**src/rtl/reg_file_sb.sv**
```systemverilog
// Register file with one decoded write port, two combinational read ports with
// write-through bypass, and a per-register pending-write scoreboard.
module reg_file_sb #(
  parameter int unsigned DATA_W   = 16,
  parameter int unsigned ADDR_W   = 4,
  parameter int unsigned ZERO_REG = 1
) (
  input  logic                     clk,
  input  logic                     rst_n,
  input  logic                     wr_en,
  input  logic [ADDR_W-1:0]        wr_addr,
  input  logic [DATA_W-1:0]        wr_data,
  input  logic [ADDR_W-1:0]        rd_addr1,
  input  logic [ADDR_W-1:0]        rd_addr2,
  output logic [DATA_W-1:0]        rd_data1,
  output logic [DATA_W-1:0]        rd_data2,
  input  logic                     iss_valid,
  input  logic [ADDR_W-1:0]        iss_dst,
  output logic                     rd_busy1,
  output logic                     rd_busy2,
  output logic [(1<<ADDR_W)-1:0]   pend_mask
);

  localparam int unsigned NREGS = 1 << ADDR_W;

  logic [DATA_W-1:0] regs_q [NREGS];
  logic [DATA_W-1:0] regs_d [NREGS];
  logic [NREGS-1:0]  pend_q;
  logic [NREGS-1:0]  pend_d;

  logic [NREGS-1:0]  wr_wl;
  logic [NREGS-1:0]  iss_wl;
  logic [NREGS-1:0]  zero_keep;

  logic              hit1;
  logic              hit2;
  logic              zero1;
  logic              zero2;

  // Register 0 is excluded from every wordline when it is hardwired to zero.
  always_comb begin
    zero_keep = '1;
    if (ZERO_REG != 0) begin
      zero_keep[0] = 1'b0;
    end
  end

  // One-hot write and issue wordlines.
  always_comb begin
    wr_wl  = (NREGS'(wr_en) << wr_addr) & zero_keep;
    iss_wl = (NREGS'(iss_valid) << iss_dst) & zero_keep;
  end

  // Storage next state: each register loads on its own wordline.
  always_comb begin
    for (int i = 0; i < int'(NREGS); i++) begin
      regs_d[i] = regs_q[i];
      if (wr_wl[i]) begin
        regs_d[i] = wr_data;
      end
    end
  end

  always_ff @(posedge clk or negedge rst_n) begin
    if (!rst_n) begin
      for (int i = 0; i < int'(NREGS); i++) begin
        regs_q[i] <= '0;
      end
    end else begin
      for (int i = 0; i < int'(NREGS); i++) begin
        regs_q[i] <= regs_d[i];
      end
    end
  end

  // Scoreboard: a new issue supersedes a same-cycle writeback of the old producer.
  always_comb begin
    pend_d = ((pend_q & ~wr_wl) | iss_wl) & zero_keep;
  end

  always_ff @(posedge clk or negedge rst_n) begin
    if (!rst_n) begin
      pend_q <= '0;
    end else begin
      pend_q <= pend_d;
    end
  end

  assign pend_mask = pend_q;

  // Per-port bypass hit and zero-register detection.
  always_comb begin
    zero1 = (ZERO_REG != 0) && (rd_addr1 == '0);
    zero2 = (ZERO_REG != 0) && (rd_addr2 == '0);
    hit1  = wr_en && (wr_addr == rd_addr1) && !zero1;
    hit2  = wr_en && (wr_addr == rd_addr2) && !zero2;
  end

  always_comb begin
    rd_data1 = regs_q[rd_addr1];
    if (zero1) begin
      rd_data1 = '0;
    end else if (hit1) begin
      rd_data1 = wr_data;
    end
  end

  always_comb begin
    rd_data2 = regs_q[rd_addr2];
    if (zero2) begin
      rd_data2 = '0;
    end else if (hit2) begin
      rd_data2 = wr_data;
    end
  end

  // A same-cycle writeback satisfies the operand through the bypass.
  always_comb begin
    rd_busy1 = pend_q[rd_addr1] && !hit1;
    rd_busy2 = pend_q[rd_addr2] && !hit2;
  end

endmodule

```
**config.mk**
```make
export PLATFORM = asap7
export DESIGN_NAME = reg_file_sb
export DESIGN_NICKNAME = d
export VERILOG_FILES = /design/src/rtl/reg_file_sb.sv
export SDC_FILE = /design/constraint.sdc
export NUM_CORES = 1
export LEC_CHECK = 0
export ABC_CLOCK_PERIOD_IN_PS = 300
export BUFFER_PORTS_ARGS = -buffer_cell BUFx2_ASAP7_75t_R
export CAP_MARGIN = 25
export CORE_MARGIN = 3
export CORE_UTILIZATION = 38
export CORNER = WC
export DETAILED_ROUTE_END_ITERATION = 7
export PLACE_DENSITY = 0.67
export SYNTH_ARGS = -nofsm -noshare
export SYNTH_HDL_FRONTEND = slang
export SYNTH_SLANG_ARGS = --single-unit
```
**constraint.sdc**
```tcl
# times in ps, capacitances in fF
create_clock -name clk -period 300 [get_ports clk]
set_input_delay 30 -clock clk [delete_from_list [all_inputs] [get_ports clk]]
set_output_delay 30 -clock clk [all_outputs]
set_load 10 [all_outputs]
```
==> summary.txt, run 1 <==
Power
  • Combinational share of power: 44.9%
  • Pwr Density: 10270 mW/mm²
  • Switching pwr: 1.103 mW
  • Seq pwr share: 35.1%
  • Clock power share: 20.0%
  • Internal: 2.046 mW
  • Sw frac: 35.00%
  • Pleak: 3008 nW
  • Peak VDD IR: 4.945 mV

Synth
  • Synth cell types: 35
  • Post-synthesis xor/xnor area fraction: 0.3990%
  • Yosys warnings: 1
  • Seq/Total Area, Yosys: 40.08%
  • Post-synthesis adder-cell area fraction: 0%
  • Largest area contributor in the synthesized netlist: DFFASRHQNx1
  • Complex-gate fraction of the synthesized area: 29.21%
  • Cells after synthesis: 1830
  • Main combinational cell family by area after synthesis: compound AO/OA/AOI/OAI gates
  • Average size of a mapped cell: 0.1318 µm²
  • Yosys top cell area share: 40.08%
  • Post-synthesis simple-gate area fraction: 22.03%
  • Cell Area, Synth: 241.2 µm²
  • FF+latch count, synth: 255
  • Largest cells by area after synthesis: DFFASRHQNx1, AO21x1, NOR2x1

Die
  • Die Area: 973.0 µm²
  • Die width: 31.19 µm
  • IO Count: 86
  • Core area: 625.1 µm²
  • Die Ht: 31.19 µm
  • Num rows: 92
  • Initial Utilization: 38.59%

CTS
  • Worst-case clock buffer depth: 3
  • Clock latency at the later pin of the worst-skew pair: 124 ps
  • Root Driver: BUFx8
  • CTS sink count: 255
  • CTS tree: done
  • H-tree depth: 1
  • CTS clock-pin slew for the worst setup and hold paths: 27 ps
  • Cts bufs inserted: 17

Timing
  • Final setup violation count: 49
  • Final min period: 533.3 ps
  • RSZ-0062 raised after global routing: true
  • Final Hold Vio Count: 0
  • Final setup margin: -233.3 ps
  • Clock Skew: 0 ps
  • Final period util: 177.8%
  • Max-slew violation count: 0
  • Least-Margin Pin Slew: 114.5 ps
  • FMAX: 1875 MHz
  • Worst hold margin: 1.450 ps
  • Worst slew margin: 64.21%

Layout
  • Share of layout cells above drive strength 1: 38.07%
  • Post-layout util: 49.09%
  • Commonest non-fill, non-tap cells in the layout: BUFx2, AO21x1, NOR2x1
  • Commonest non-fill, non-tap cell in the layout: BUFx2
  • Cell Count, Final, Fillers Out: 2771
  • # fillers: 3140
  • Synthesis-to-finish area growth: 27.21%
  • Diode count: 0
  • NumNets Final: 2566

Run status
  • Run status: finished, violations left
  • Failing checks: negative setup slack

Placed design
  • Detail Placement HPWL: 5539 µm
  • Placed cells: 2667
  • Pre-CTS setup slack: -147.9 ps
  • Final Wtd Congestion: 0.6346
  • IO buf count: 84

Critical path
  • CP Launch Type: flop
  • Slowest CP cell: DFFASRHQNx1
  • R2R depth: 5
  • Nature of the critical path endpoint: output port
  • Max incr delay on CP: 107 ps
  • WP data arrival: 503 ps
  • Reg-to-reg slack, setup: 30 ps
  • Reg-to-reg startpoint: regs_q[38]
  • Crit-path most repeated cell: OA211x2
  • Worst-path fanout max: 3
  • Critical path cell sequence: NAND2x1, OA211x2, OR3x1, OA211x2, OA22x2, BUFx6f
  • Critical R2R Capture: regs_q[38]
  • Crit Path Class: reg -> out
  • WP data required: 270 ps

GRT
  • Largest net degree at the start of global routing: 38
  • GRT overflow: 0
  • Vias in the first global route: 18.21k
  • First-pass GRT wire length: 10960 µm
  • Total GRT Usage: 8.991%

Routing
  • DRC violations left: 0
  • Initial DRC Count: 558
  • Routed WL per cell: 2.718 µm
  • DRT Wirelength: 7532 µm
  • Antenna viol nets, final: 0
  • DR vias: 20.81k
  • Pre-antenna DRT Iters: 5
  • Via-per-instance ratio: 7.511

Min path
  • HP Class: in -> async

Run
  • Max-cap violation count: 0
[synth_stat cells (all sizes together)]
master / number
AO21: 386
NOR2: 258
DFFASRHQN: 255
BUF: 170
NAND2: 141
INV: 126
AND2: 122
OA211: 93
OA21: 49
OR3: 42
AO221: 32
OA22: 31
AOI22: 23
AND3: 17
AO32: 17
AND4: 16
AOI221: 15
OAI22: 15
AOI21: 7
XNOR2: 6
OR2: 5
AND5: 1
OA221: 1
TIEHI: 1
TIELO: 1
[layout make-up]
class / count / area (µm²) / area share, %
Multi-Input combinational cell: 1277 / 124.9 / 40.71
Sequential cell: 255 / 96.67 / 31.51
Timing Repair Buffer: 597 / 54.66 / 17.82
Tie cell: 256 / 11.20 / 3.649
Tap cell: 231 / 6.736 / 2.195
Inverter: 126 / 5.934 / 1.934
Clock buffer: 22 / 5.817 / 1.896
Clock inverter: 7 / 0.8894 / 0.2899
[repair_timing]
| action | in CTS | in global routing |
|---|---|---|
| hold buffers | 46 | 0 |
| setup endpoints to repair | 49 | 49 |
| pin swaps | 102 | 35 |
| endpoints found under the hold margin | 264 | 0 |
| setup buffers | 23 | 15 |
[through the flow]
stage	area [µm²]	total power [mW]	setup TNS (ps)
2_1_floorplan	254.6	2.006	-1750
3_3_place_gp	289.3	2.397	-19406
3_5_place_dp	289.3	2.409	-20034
4_1_cts	305.8	3.132	-8101
5_1_grt	306.8	3.245	-8571
6_report	306.8	3.151	-7914
[cell families after synthesis]
kind of cell	count (synthesis)
AO/OA/AOI/OAI	669
XOR/XNOR	6
other	2
AND/OR/NAND/NOR	602
flip-flops	255
buffers and inverters	296
[layer usage]
layer	routed length, µm	global-route usage, %
M2	2398	19.97
M3	3648	18.43
M4	1259	3.679
M5	209	1.624
M6	15	0
M7	0	0
[worst max-delay path by stage]
stage | start | end | slack, ps | cells past startpoint
after floorplan | pend_mask[5] | rd_busy1 | -86 | 5
after global placement | rd_addr2[1] | rd_data2[11] | -147 | 8
after detailed placement | rd_addr2[1] | rd_data2[8] | -148 | 8
after CTS | regs_q[35] | rd_data1[3] | -233 | 6
after global routing | regs_q[35] | rd_data1[3] | -242 | 6
final | regs_q[35] | rd_data1[3] | -233 | 6
[worst max-delay path, delay by kind of cell, from the launching register on]
family	cells	cell delay [ps]
AND/OR/NAND/NOR	2	65
AO/OA/AOI/OAI	3	164
flip-flops	1	107
buffers and inverters	1	41
[power by group through the flow]
stage | Clock, mW | Sequential [mW] | Combinational, mW
after floorplan | 0 | 1.14 | 0.871
after global placement | 0 | 1.12 | 1.28
final | 0.629 | 1.11 | 1.41
after global routing | 0.657 | 1.12 | 1.47
after detailed placement | 0 | 1.12 | 1.29
after CTS | 0.630 | 1.11 | 1.39
[registers in the layout (all words and copies together) (netlist names)]
name       flops
pend_mask     15
regs_q       240
Power figures use the tool's default switching activity.
==> run 2, diff against run 1 <==
--- a/config.mk
+++ b/config.mk
@@ -9,10 +9,10 @@
 export BUFFER_PORTS_ARGS = -buffer_cell BUFx2_ASAP7_75t_R
 export CAP_MARGIN = 25
 export CORE_MARGIN = 3
-export CORE_UTILIZATION = 38
+export CORE_UTILIZATION = 56
 export CORNER = WC
 export DETAILED_ROUTE_END_ITERATION = 7
-export PLACE_DENSITY = 0.67
+export PLACE_DENSITY = 0.88
 export SYNTH_ARGS = -nofsm -noshare
 export SYNTH_HDL_FRONTEND = slang
 export SYNTH_SLANG_ARGS = --single-unit
==> summary.txt, run 2 (same netlist as run 1, synthesis figures left out) <==
Timing
  • FMAX: 1820 MHz (was 1875 MHz)
  • Final Hold Vio Count: 0 (unchanged)
  • Least-Margin Pin Slew: 148.4 ps (was 114.5 ps)
  • Final min period: 549.6 ps (was 533.3 ps)
  • Worst slew margin: 53.62% (was 64.21%)
  • Final setup violation count: 49 (unchanged)
  • Clock Skew: 0 ps (unchanged)
  • Final setup margin: -249.6 ps (was -233.3 ps)
  • RSZ-0062 raised after global routing: true (unchanged)
  • Final period util: 183.2% (was 177.8%)
  • Worst hold margin: 11.57 ps (was 1.450 ps)
  • Setup_tns: -9085 ps (was -7914 ps)
  • Max-slew violation count: 0 (unchanged)

CTS
  • Root Driver: BUFx4 (was BUFx8)
  • Worst-case clock buffer depth: 3 (unchanged)
  • Clock latency at the later pin of the worst-skew pair: 145 ps (was 124 ps)
  • H-tree depth: 2 (was 1)
  • Cts bufs inserted: 34 (was 17)
  • CTS sink count: 255 (unchanged)
  • CTS tree: done (unchanged)
  • CTS clock-pin slew for the worst setup and hold paths: 22 ps (was 27 ps)

GRT
  • First-pass GRT wire length: 11540 µm (was 10960 µm)
  • GRT overflow: 0 (unchanged)
  • Vias in the first global route: 20.12k (was 18.21k)
  • Largest net degree at the start of global routing: 48 (was 38)
  • Total GRT Usage: 12.84% (was 8.991%)

Routing
  • M4 WL: 1664 µm (was 1259 µm)
  • DRC violations left: 0 (unchanged)
  • Antenna viol nets, final: 0 (unchanged)
  • M2 WL: 1934 µm (was 2398 µm)
  • Routed WL per cell: 2.884 µm (was 2.718 µm)
  • M3 WL post-DR: 3944 µm (was 3648 µm)
  • Via-per-instance ratio: 8.072 (was 7.511)
  • Initial DRC Count: 898 (was 558)
  • DRT Wirelength: 7945 µm (was 7532 µm)
  • DR vias: 22.24k (was 20.81k)
  • Pre-antenna DRT Iters: 4 (was 5)

Layout
  • Commonest non-fill, non-tap cells in the layout: BUFx2, AO21x1, NOR2x1 (unchanged)
  • Commonest non-fill, non-tap cell in the layout: BUFx2 (unchanged)
  • Cell Count, Final, Fillers Out: 2755 (was 2771)
  • Diode count: 0 (unchanged)
  • Post-layout util: 74.01% (was 49.09%)
  • NumNets Final: 2623 (was 2566)
  • Flip-flop count of the largest register after layout: 240 (unchanged)
  • # fillers: 1662 (was 3140)
  • Final Cell Area: 310.0 µm² (was 306.8 µm²)
  • Synthesis-to-finish area growth: 28.51% (was 27.21%)
  • Share of layout cells above drive strength 1: 39.65% (was 38.07%)
  • Biggest register: regs_q (unchanged)

Min path
  • Hold Startpoint: wr_data[12]
  • Worst hold path depth: 4
  • Hold worst-path end: regs_q[12]
  • HP Class: in -> reg (was in -> async)

Die
  • Initial Utilization: 57.59% (was 38.59%)
  • Num rows: 75 (was 92)
  • Core area: 418.8 µm² (was 625.1 µm²)
  • Die width: 26.75 µm (was 31.19 µm)
  • Die Ht: 26.75 µm (was 31.19 µm)
  • Die Area: 715.7 µm² (was 973.0 µm²)
  • IO Count: 86 (unchanged)

Placed design
  • Final Wtd Congestion: 0.6363 (was 0.6346)
  • Pre-CTS setup slack: -159.0 ps (was -147.9 ps)
  • IO buf count: 84 (unchanged)
  • Placed cells: 2590 (was 2667)
  • Detail Placement HPWL: 5292 µm (was 5539 µm)
  • DP Area: 288.5 µm² (was 289.3 µm²)

Critical path
  • Nature of the critical path endpoint: output port (unchanged)
  • Worst-path fanout max: 3 (unchanged)
  • Reg-to-reg slack, setup: 13 ps (was 30 ps)
  • Critical R2R Capture: regs_q[110] (was regs_q[38])
  • WP data required: 270 ps (about the same)
  • CP Launch Type: flop (unchanged)
  • R2R depth: 5 (unchanged)
  • Crit Path Class: reg -> out (unchanged)
  • WP data arrival: 520 ps (was 503 ps)
  • Reg-to-reg startpoint: regs_q[110] (was regs_q[38])

Power
  • Power, Total: 3.256 mW (was 3.151 mW)
  • Pleak: 3106 nW (was 3008 nW)
  • Pwr Density: 10500 mW/mm² (was 10270 mW/mm²)
  • Peak VDD IR: 4.623 mV (was 4.945 mV)

Run
  • Max-cap violation count: 0 (unchanged)

Run status
  • Failing checks: negative setup slack (unchanged)
  • Run status: finished, violations left (unchanged)
run 2: cell count changes in the layout (fill, tap and decap cells not counted), moves of 5 or more:
cell,change
BUFx2,+18
BUFx6f,+13
BUFx4,+5
BUFx3,+17
BUFx8,+28
BUFx16f,-14
run 2: final cells by class:
class | count | area, µm² | area share, %
Multi-Input combinational cell | 1277 | 124.9 | 40.31
Sequential cell | 255 | 96.67 | 31.19
Timing Repair Buffer | 637 | 58.96 | 19.02
Tie cell | 256 | 11.20 | 3.613
Clock buffer | 53 | 7.771 | 2.507
Inverter | 126 | 5.978 | 1.929
Tap cell | 150 | 4.374 | 1.411
Clock inverter | 1 | 0.07290 | 0.02352
run 2: timing repair:
action                                  in CTS  in global routing
hold buffers                                68                  3
setup buffers                               36                 14
hold endpoints to repair                   489                 21
endpoints found under the setup margin      49                 49
pin swaps                                   85                 42
run 2: report_power, final:
part	total (mW)	internal (mW)	switching, mW
clock	0.672	0.376	0.296
combinational	1.48	0.787	0.687
sequential	1.11	0.958	0.148
total	3.26	2.12	1.13
run 2: critical path: stages (launching register included):
cell and delay, ps:
DFFASRHQNx1 97, NAND2x1 19, OA211x2 53, OR3x1 44
OA211x2 60, OA22x2 57, BUFx6f 42
run 2: how the worst max path moves through the flow:
stage,start,end,slack (ps),depth (start not counted)
CTS,regs_q[36],rd_data1[4],-246,6
floorplan,pend_mask[5],rd_busy1,-86,5
global placement,rd_addr1[2],rd_data1[2],-153,8
global route,regs_q[43],rd_data1[11],-260,6
detailed placement,rd_addr1[2],rd_data1[2],-159,8
finish,regs_q[38],rd_data1[6],-250,6
run 2: routing by layer:
layer  vias to the layer above  GRT usage (%)  part of all wire [%]
M7                           -              0                     0
M1                        7521              -                     -
M6                           0              0                  0.31
M4                         397          6.253                    21
M5                          20          4.370                   4.7
M2                       11560          25.34                    24
M3                        2737          26.70                    50
==> run 3, diff against run 2 <==
==> config.mk (replaced) <==
export PLATFORM = asap7
export DESIGN_NAME = reg_file_sb
export DESIGN_NICKNAME = d
export VERILOG_FILES = /design/src/rtl/reg_file_sb.sv
export SDC_FILE = /design/constraint.sdc
export NUM_CORES = 1
export LEC_CHECK = 0
export ABC_CLOCK_PERIOD_IN_PS = 591
export BUFFER_PORTS_ARGS = -buffer_cell BUFx2_ASAP7_75t_R
export CORE_MARGIN = 3
export CORE_UTILIZATION = 60
export CORNER = WC
export DETAILED_ROUTE_END_ITERATION = 7
export PLACE_DENSITY = 0.89
export SYNTH_ARGS = -nofsm -noshare
export SYNTH_HDL_FRONTEND = slang
export SYNTH_SLANG_ARGS = --single-unit
==> constraint.sdc (replaced) <==
# times in ps, capacitances in fF
create_clock -name clk -period 591 [get_ports clk]
set_input_delay 59.1 -clock clk [delete_from_list [all_inputs] [get_ports clk]]
set_output_delay 59.1 -clock clk [all_outputs]
set_load 10 [all_outputs]
==> summary.txt, run 3 (same netlist as run 1, synthesis figures left out) <==
Power
  • Power, Total: 1.543 mW (was 3.256 mW)
  • Switching pwr: 539.4 µW (was 1.131 mW)
  • Internal: 1.002 mW (was 2.121 mW)
  • Pleak: 2460 nW (was 3106 nW)
  • Pwr Density: 5584 mW/mm² (was 10500 mW/mm²)
  • Peak VDD IR: 2.484 mV (was 4.623 mV)
  • Seq pwr share: 37.5% (was 34.0%)
  • Sw frac: 34.95% (was 34.75%)
  • Clock power share: 23.9% (was 20.7%)
  • Combinational share of power: 38.6% (was 45.4%)

Routing
  • Via-per-instance ratio: 8.412 (was 8.072)
  • DR vias: 20.25k (was 22.24k)
  • Pre-antenna DRT Iters: 5 (was 4)
  • Antenna viol nets, final: 0 (unchanged)
  • Routed WL per cell: 2.952 µm (was 2.884 µm)
  • DRC violations left: 0 (unchanged)
  • DRT Wirelength: 7105 µm (was 7945 µm)
  • Initial DRC Count: 897 (was 898)

GRT
  • Vias in the first global route: 17.18k (was 20.12k)
  • Total GRT Usage: 11.82% (was 12.84%)
  • Largest net degree at the start of global routing: 94 (was 48)
  • GRT overflow: 0 (unchanged)
  • First-pass GRT wire length: 10190 µm (was 11540 µm)

Die
  • Core area: 393.8 µm² (was 418.8 µm²)
  • Die Area: 678.6 µm² (was 715.7 µm²)
  • Die width: 26.05 µm (was 26.75 µm)
  • Num rows: 73 (was 75)
  • IO Count: 86 (unchanged)
  • Initial Utilization: 61.25% (was 57.59%)
  • Die Ht: 26.05 µm (was 26.75 µm)

CTS
  • Root Driver: BUFx4 (unchanged)
  • CTS sink count: 255 (unchanged)
  • CTS clock-pin slew for the worst setup and hold paths: 24 ps (was 22 ps)
  • Cts bufs inserted: 31 (was 34)
  • H-tree depth: 1 (was 2)
  • Clock latency at the later pin of the worst-skew pair: 160 ps (was 145 ps)
  • CTS tree: done (unchanged)
  • Worst-case clock buffer depth: 3 (unchanged)

Timing
  • Final setup violation count: 5 (was 49)
  • Final min period: 598.8 ps
  • Final setup margin: -7.808 ps (was -249.6 ps)
  • Final Hold Vio Count: 0 (unchanged)
  • Worst slew margin: 9.151% (was 53.62%)
  • Max-slew violation count: 0 (unchanged)
  • RSZ-0062 raised after global routing: true (unchanged)
  • Worst hold margin: 0.8476 ps (was 11.57 ps)
  • FMAX: 1670 MHz
  • Final period util: 101.3%
  • Least-Margin Pin Slew: 290.7 ps (was 148.4 ps)
  • Clock Skew: 0 ps (unchanged)

Run status
  • Failing checks: negative setup slack (unchanged)
  • Run status: finished, violations left (unchanged)

Layout
  • Final Cell Area: 276.4 µm² (was 310.0 µm²)
  • Synthesis-to-finish area growth: 14.59% (was 28.51%)
  • Commonest non-fill, non-tap cell in the layout: AO21x1 (was BUFx2)
  • NumNets Final: 2273 (was 2623)
  • Diode count: 0 (unchanged)
  • Cell Count, Final, Fillers Out: 2407 (was 2755)
  • # fillers: 1686 (was 1662)
  • Seq. cell area: 96.67 µm² (unchanged)
  • Footprint of the multi-input gates: 124.6 µm² (was 124.9 µm²)
  • Commonest non-fill, non-tap cells in the layout: AO21x1, NOR2x1, DFFASRHQNx1, TIEHIx1, BUFx2 (was BUFx2, AO21x1, NOR2x1)
  • Flip-flop count of the largest register after layout: 240 (unchanged)
  • Share of layout cells above drive strength 1: 29.50% (was 39.65%)
  • Biggest register: regs_q (unchanged)

Run
  • Max-cap violation count: 0 (unchanged)

Placed design
  • IO buf count: 84 (unchanged)
  • Detail Placement HPWL: 4611 µm (was 5292 µm)
  • DP Area: 254.3 µm² (was 288.5 µm²)
  • Final Wtd Congestion: 0.6428 (was 0.6363)
  • Placed cells: 2203 (was 2590)

Critical path
  • Critical R2R Capture: pend_mask[6] (was regs_q[110])
  • R2R depth: 4 (was 5)
  • Reg-to-reg startpoint: pend_mask[6] (was regs_q[110])
  • WP data arrival: 540 ps (was 520 ps)
  • Worst-path fanout max: 2 (was 3)
  • Critical path cell sequence: NAND2x1, OA211x2, OR3x1, OA211x2, OA22x2, BUFx6f (unchanged)
  • Crit Path Class: reg -> out (unchanged)
  • WP data required: 532 ps (was 270 ps)
  • Nature of the critical path endpoint: output port (unchanged)
  • CP Launch Type: flop (unchanged)
  • Slowest CP cell: DFFASRHQNx1 (unchanged)
  • Reg-to-reg slack, setup: 326 ps (was 13 ps)
  • Crit-path most repeated cell: OA211x2 (unchanged)
  • Max incr delay on CP: 101 ps (was 97 ps)

Min path
  • HP Class: in -> async (was in -> reg)
run 3: cell count changes in the layout (fill, tap and decap cells not counted), moves of 4 or more:
| cell | before | now |
|---|---|---|
| BUFx2 | 429 | 215 |
| BUFx6f | 131 | 42 |
| BUFx3 | 70 | 30 |
| INVx1 | 105 | 121 |
| INVx2 | 12 | 3 |
| BUFx12f | 7 | 0 |
| BUFx5 | 9 | 4 |
| INVx3 | 8 | 3 |
| BUFx4f | 0 | 4 |
| BUFx8 | 35 | 39 |
run 3: layout make-up:
cell class / instances / area share (%)
clock buffers: 54 / 3.107
clock inverters: 3 / 0.08440
inverters: 126 / 2.036
multi-input cells: 1277 / 45.08
flip-flops and latches: 255 / 34.97
well taps: 146 / 1.540
tie cells: 256 / 4.051
repair buffers: 290 / 9.126
run 3: repair_timing:
action / in CTS / in global routing
endpoints found under the hold margin: 347 / 33
setup endpoints to repair: 32 / 34
setup buffers: 46 / 38
hold buffers: 53 / 10
pin swaps: 17 / 51
run 3: worst max-delay path by stage:
stage | from | to | slack [ps] | cells after the start
after CTS | regs_q[111] | rd_data1[15] | -10 | 6
after global placement | rd_addr1[2] | rd_data1[14] | 24 | 8
after detailed placement | rd_addr1[2] | rd_data1[14] | 19 | 8
after global routing | regs_q[42] | rd_data1[10] | -23 | 6
after floorplan | pend_mask[5] | rd_busy1 | 137 | 5
final | regs_q[102] | rd_data1[6] | -8 | 6
run 3: power by group through the flow:
| stage | combinational [mW] | clock [mW] | sequential, mW |
|---|---|---|---|
| 6_report | 0.596 | 0.369 | 0.578 |
| 5_1_grt | 0.614 | 0.380 | 0.583 |
| 4_1_cts | 0.558 | 0.364 | 0.577 |
| 3_5_place_dp | 0.514 | 0 | 0.591 |
| 3_3_place_gp | 0.507 | 0 | 0.589 |
| 2_1_floorplan | 0.440 | 0 | 0.576 |
run 3: routing by layer:
metal | global-route usage [%] | routed length, µm
M4 | 6.130 | 1694
M5 | 2.873 | 296
M7 | 0 | 0
M6 | 0.1430 | 26
M2 | 26.26 | 1805
M3 | 22.71 | 3282
run 3: worst max-delay path: cells and delay by family, from the launching register on:
family | cells | cell delay [ps]
and+or+nand+nor | 2 | 68
buffers and inverters | 1 | 38
DFF | 1 | 101
AOI/OAI and AO/OA | 3 | 169
run 3: stage by stage:
stage | setup WS [ps] | utilization [%] | TNS (ps)
after floorplan | 136.9 | - | 0
after global placement | 23.86 | 64.57 | 0
after detailed placement | 19.43 | 64.57 | 0
after CTS | -9.768 | 68.98 | -25.27
after global routing | -23.15 | 70.19 | -213.4
final | -7.808 | 70.19 | -24.72
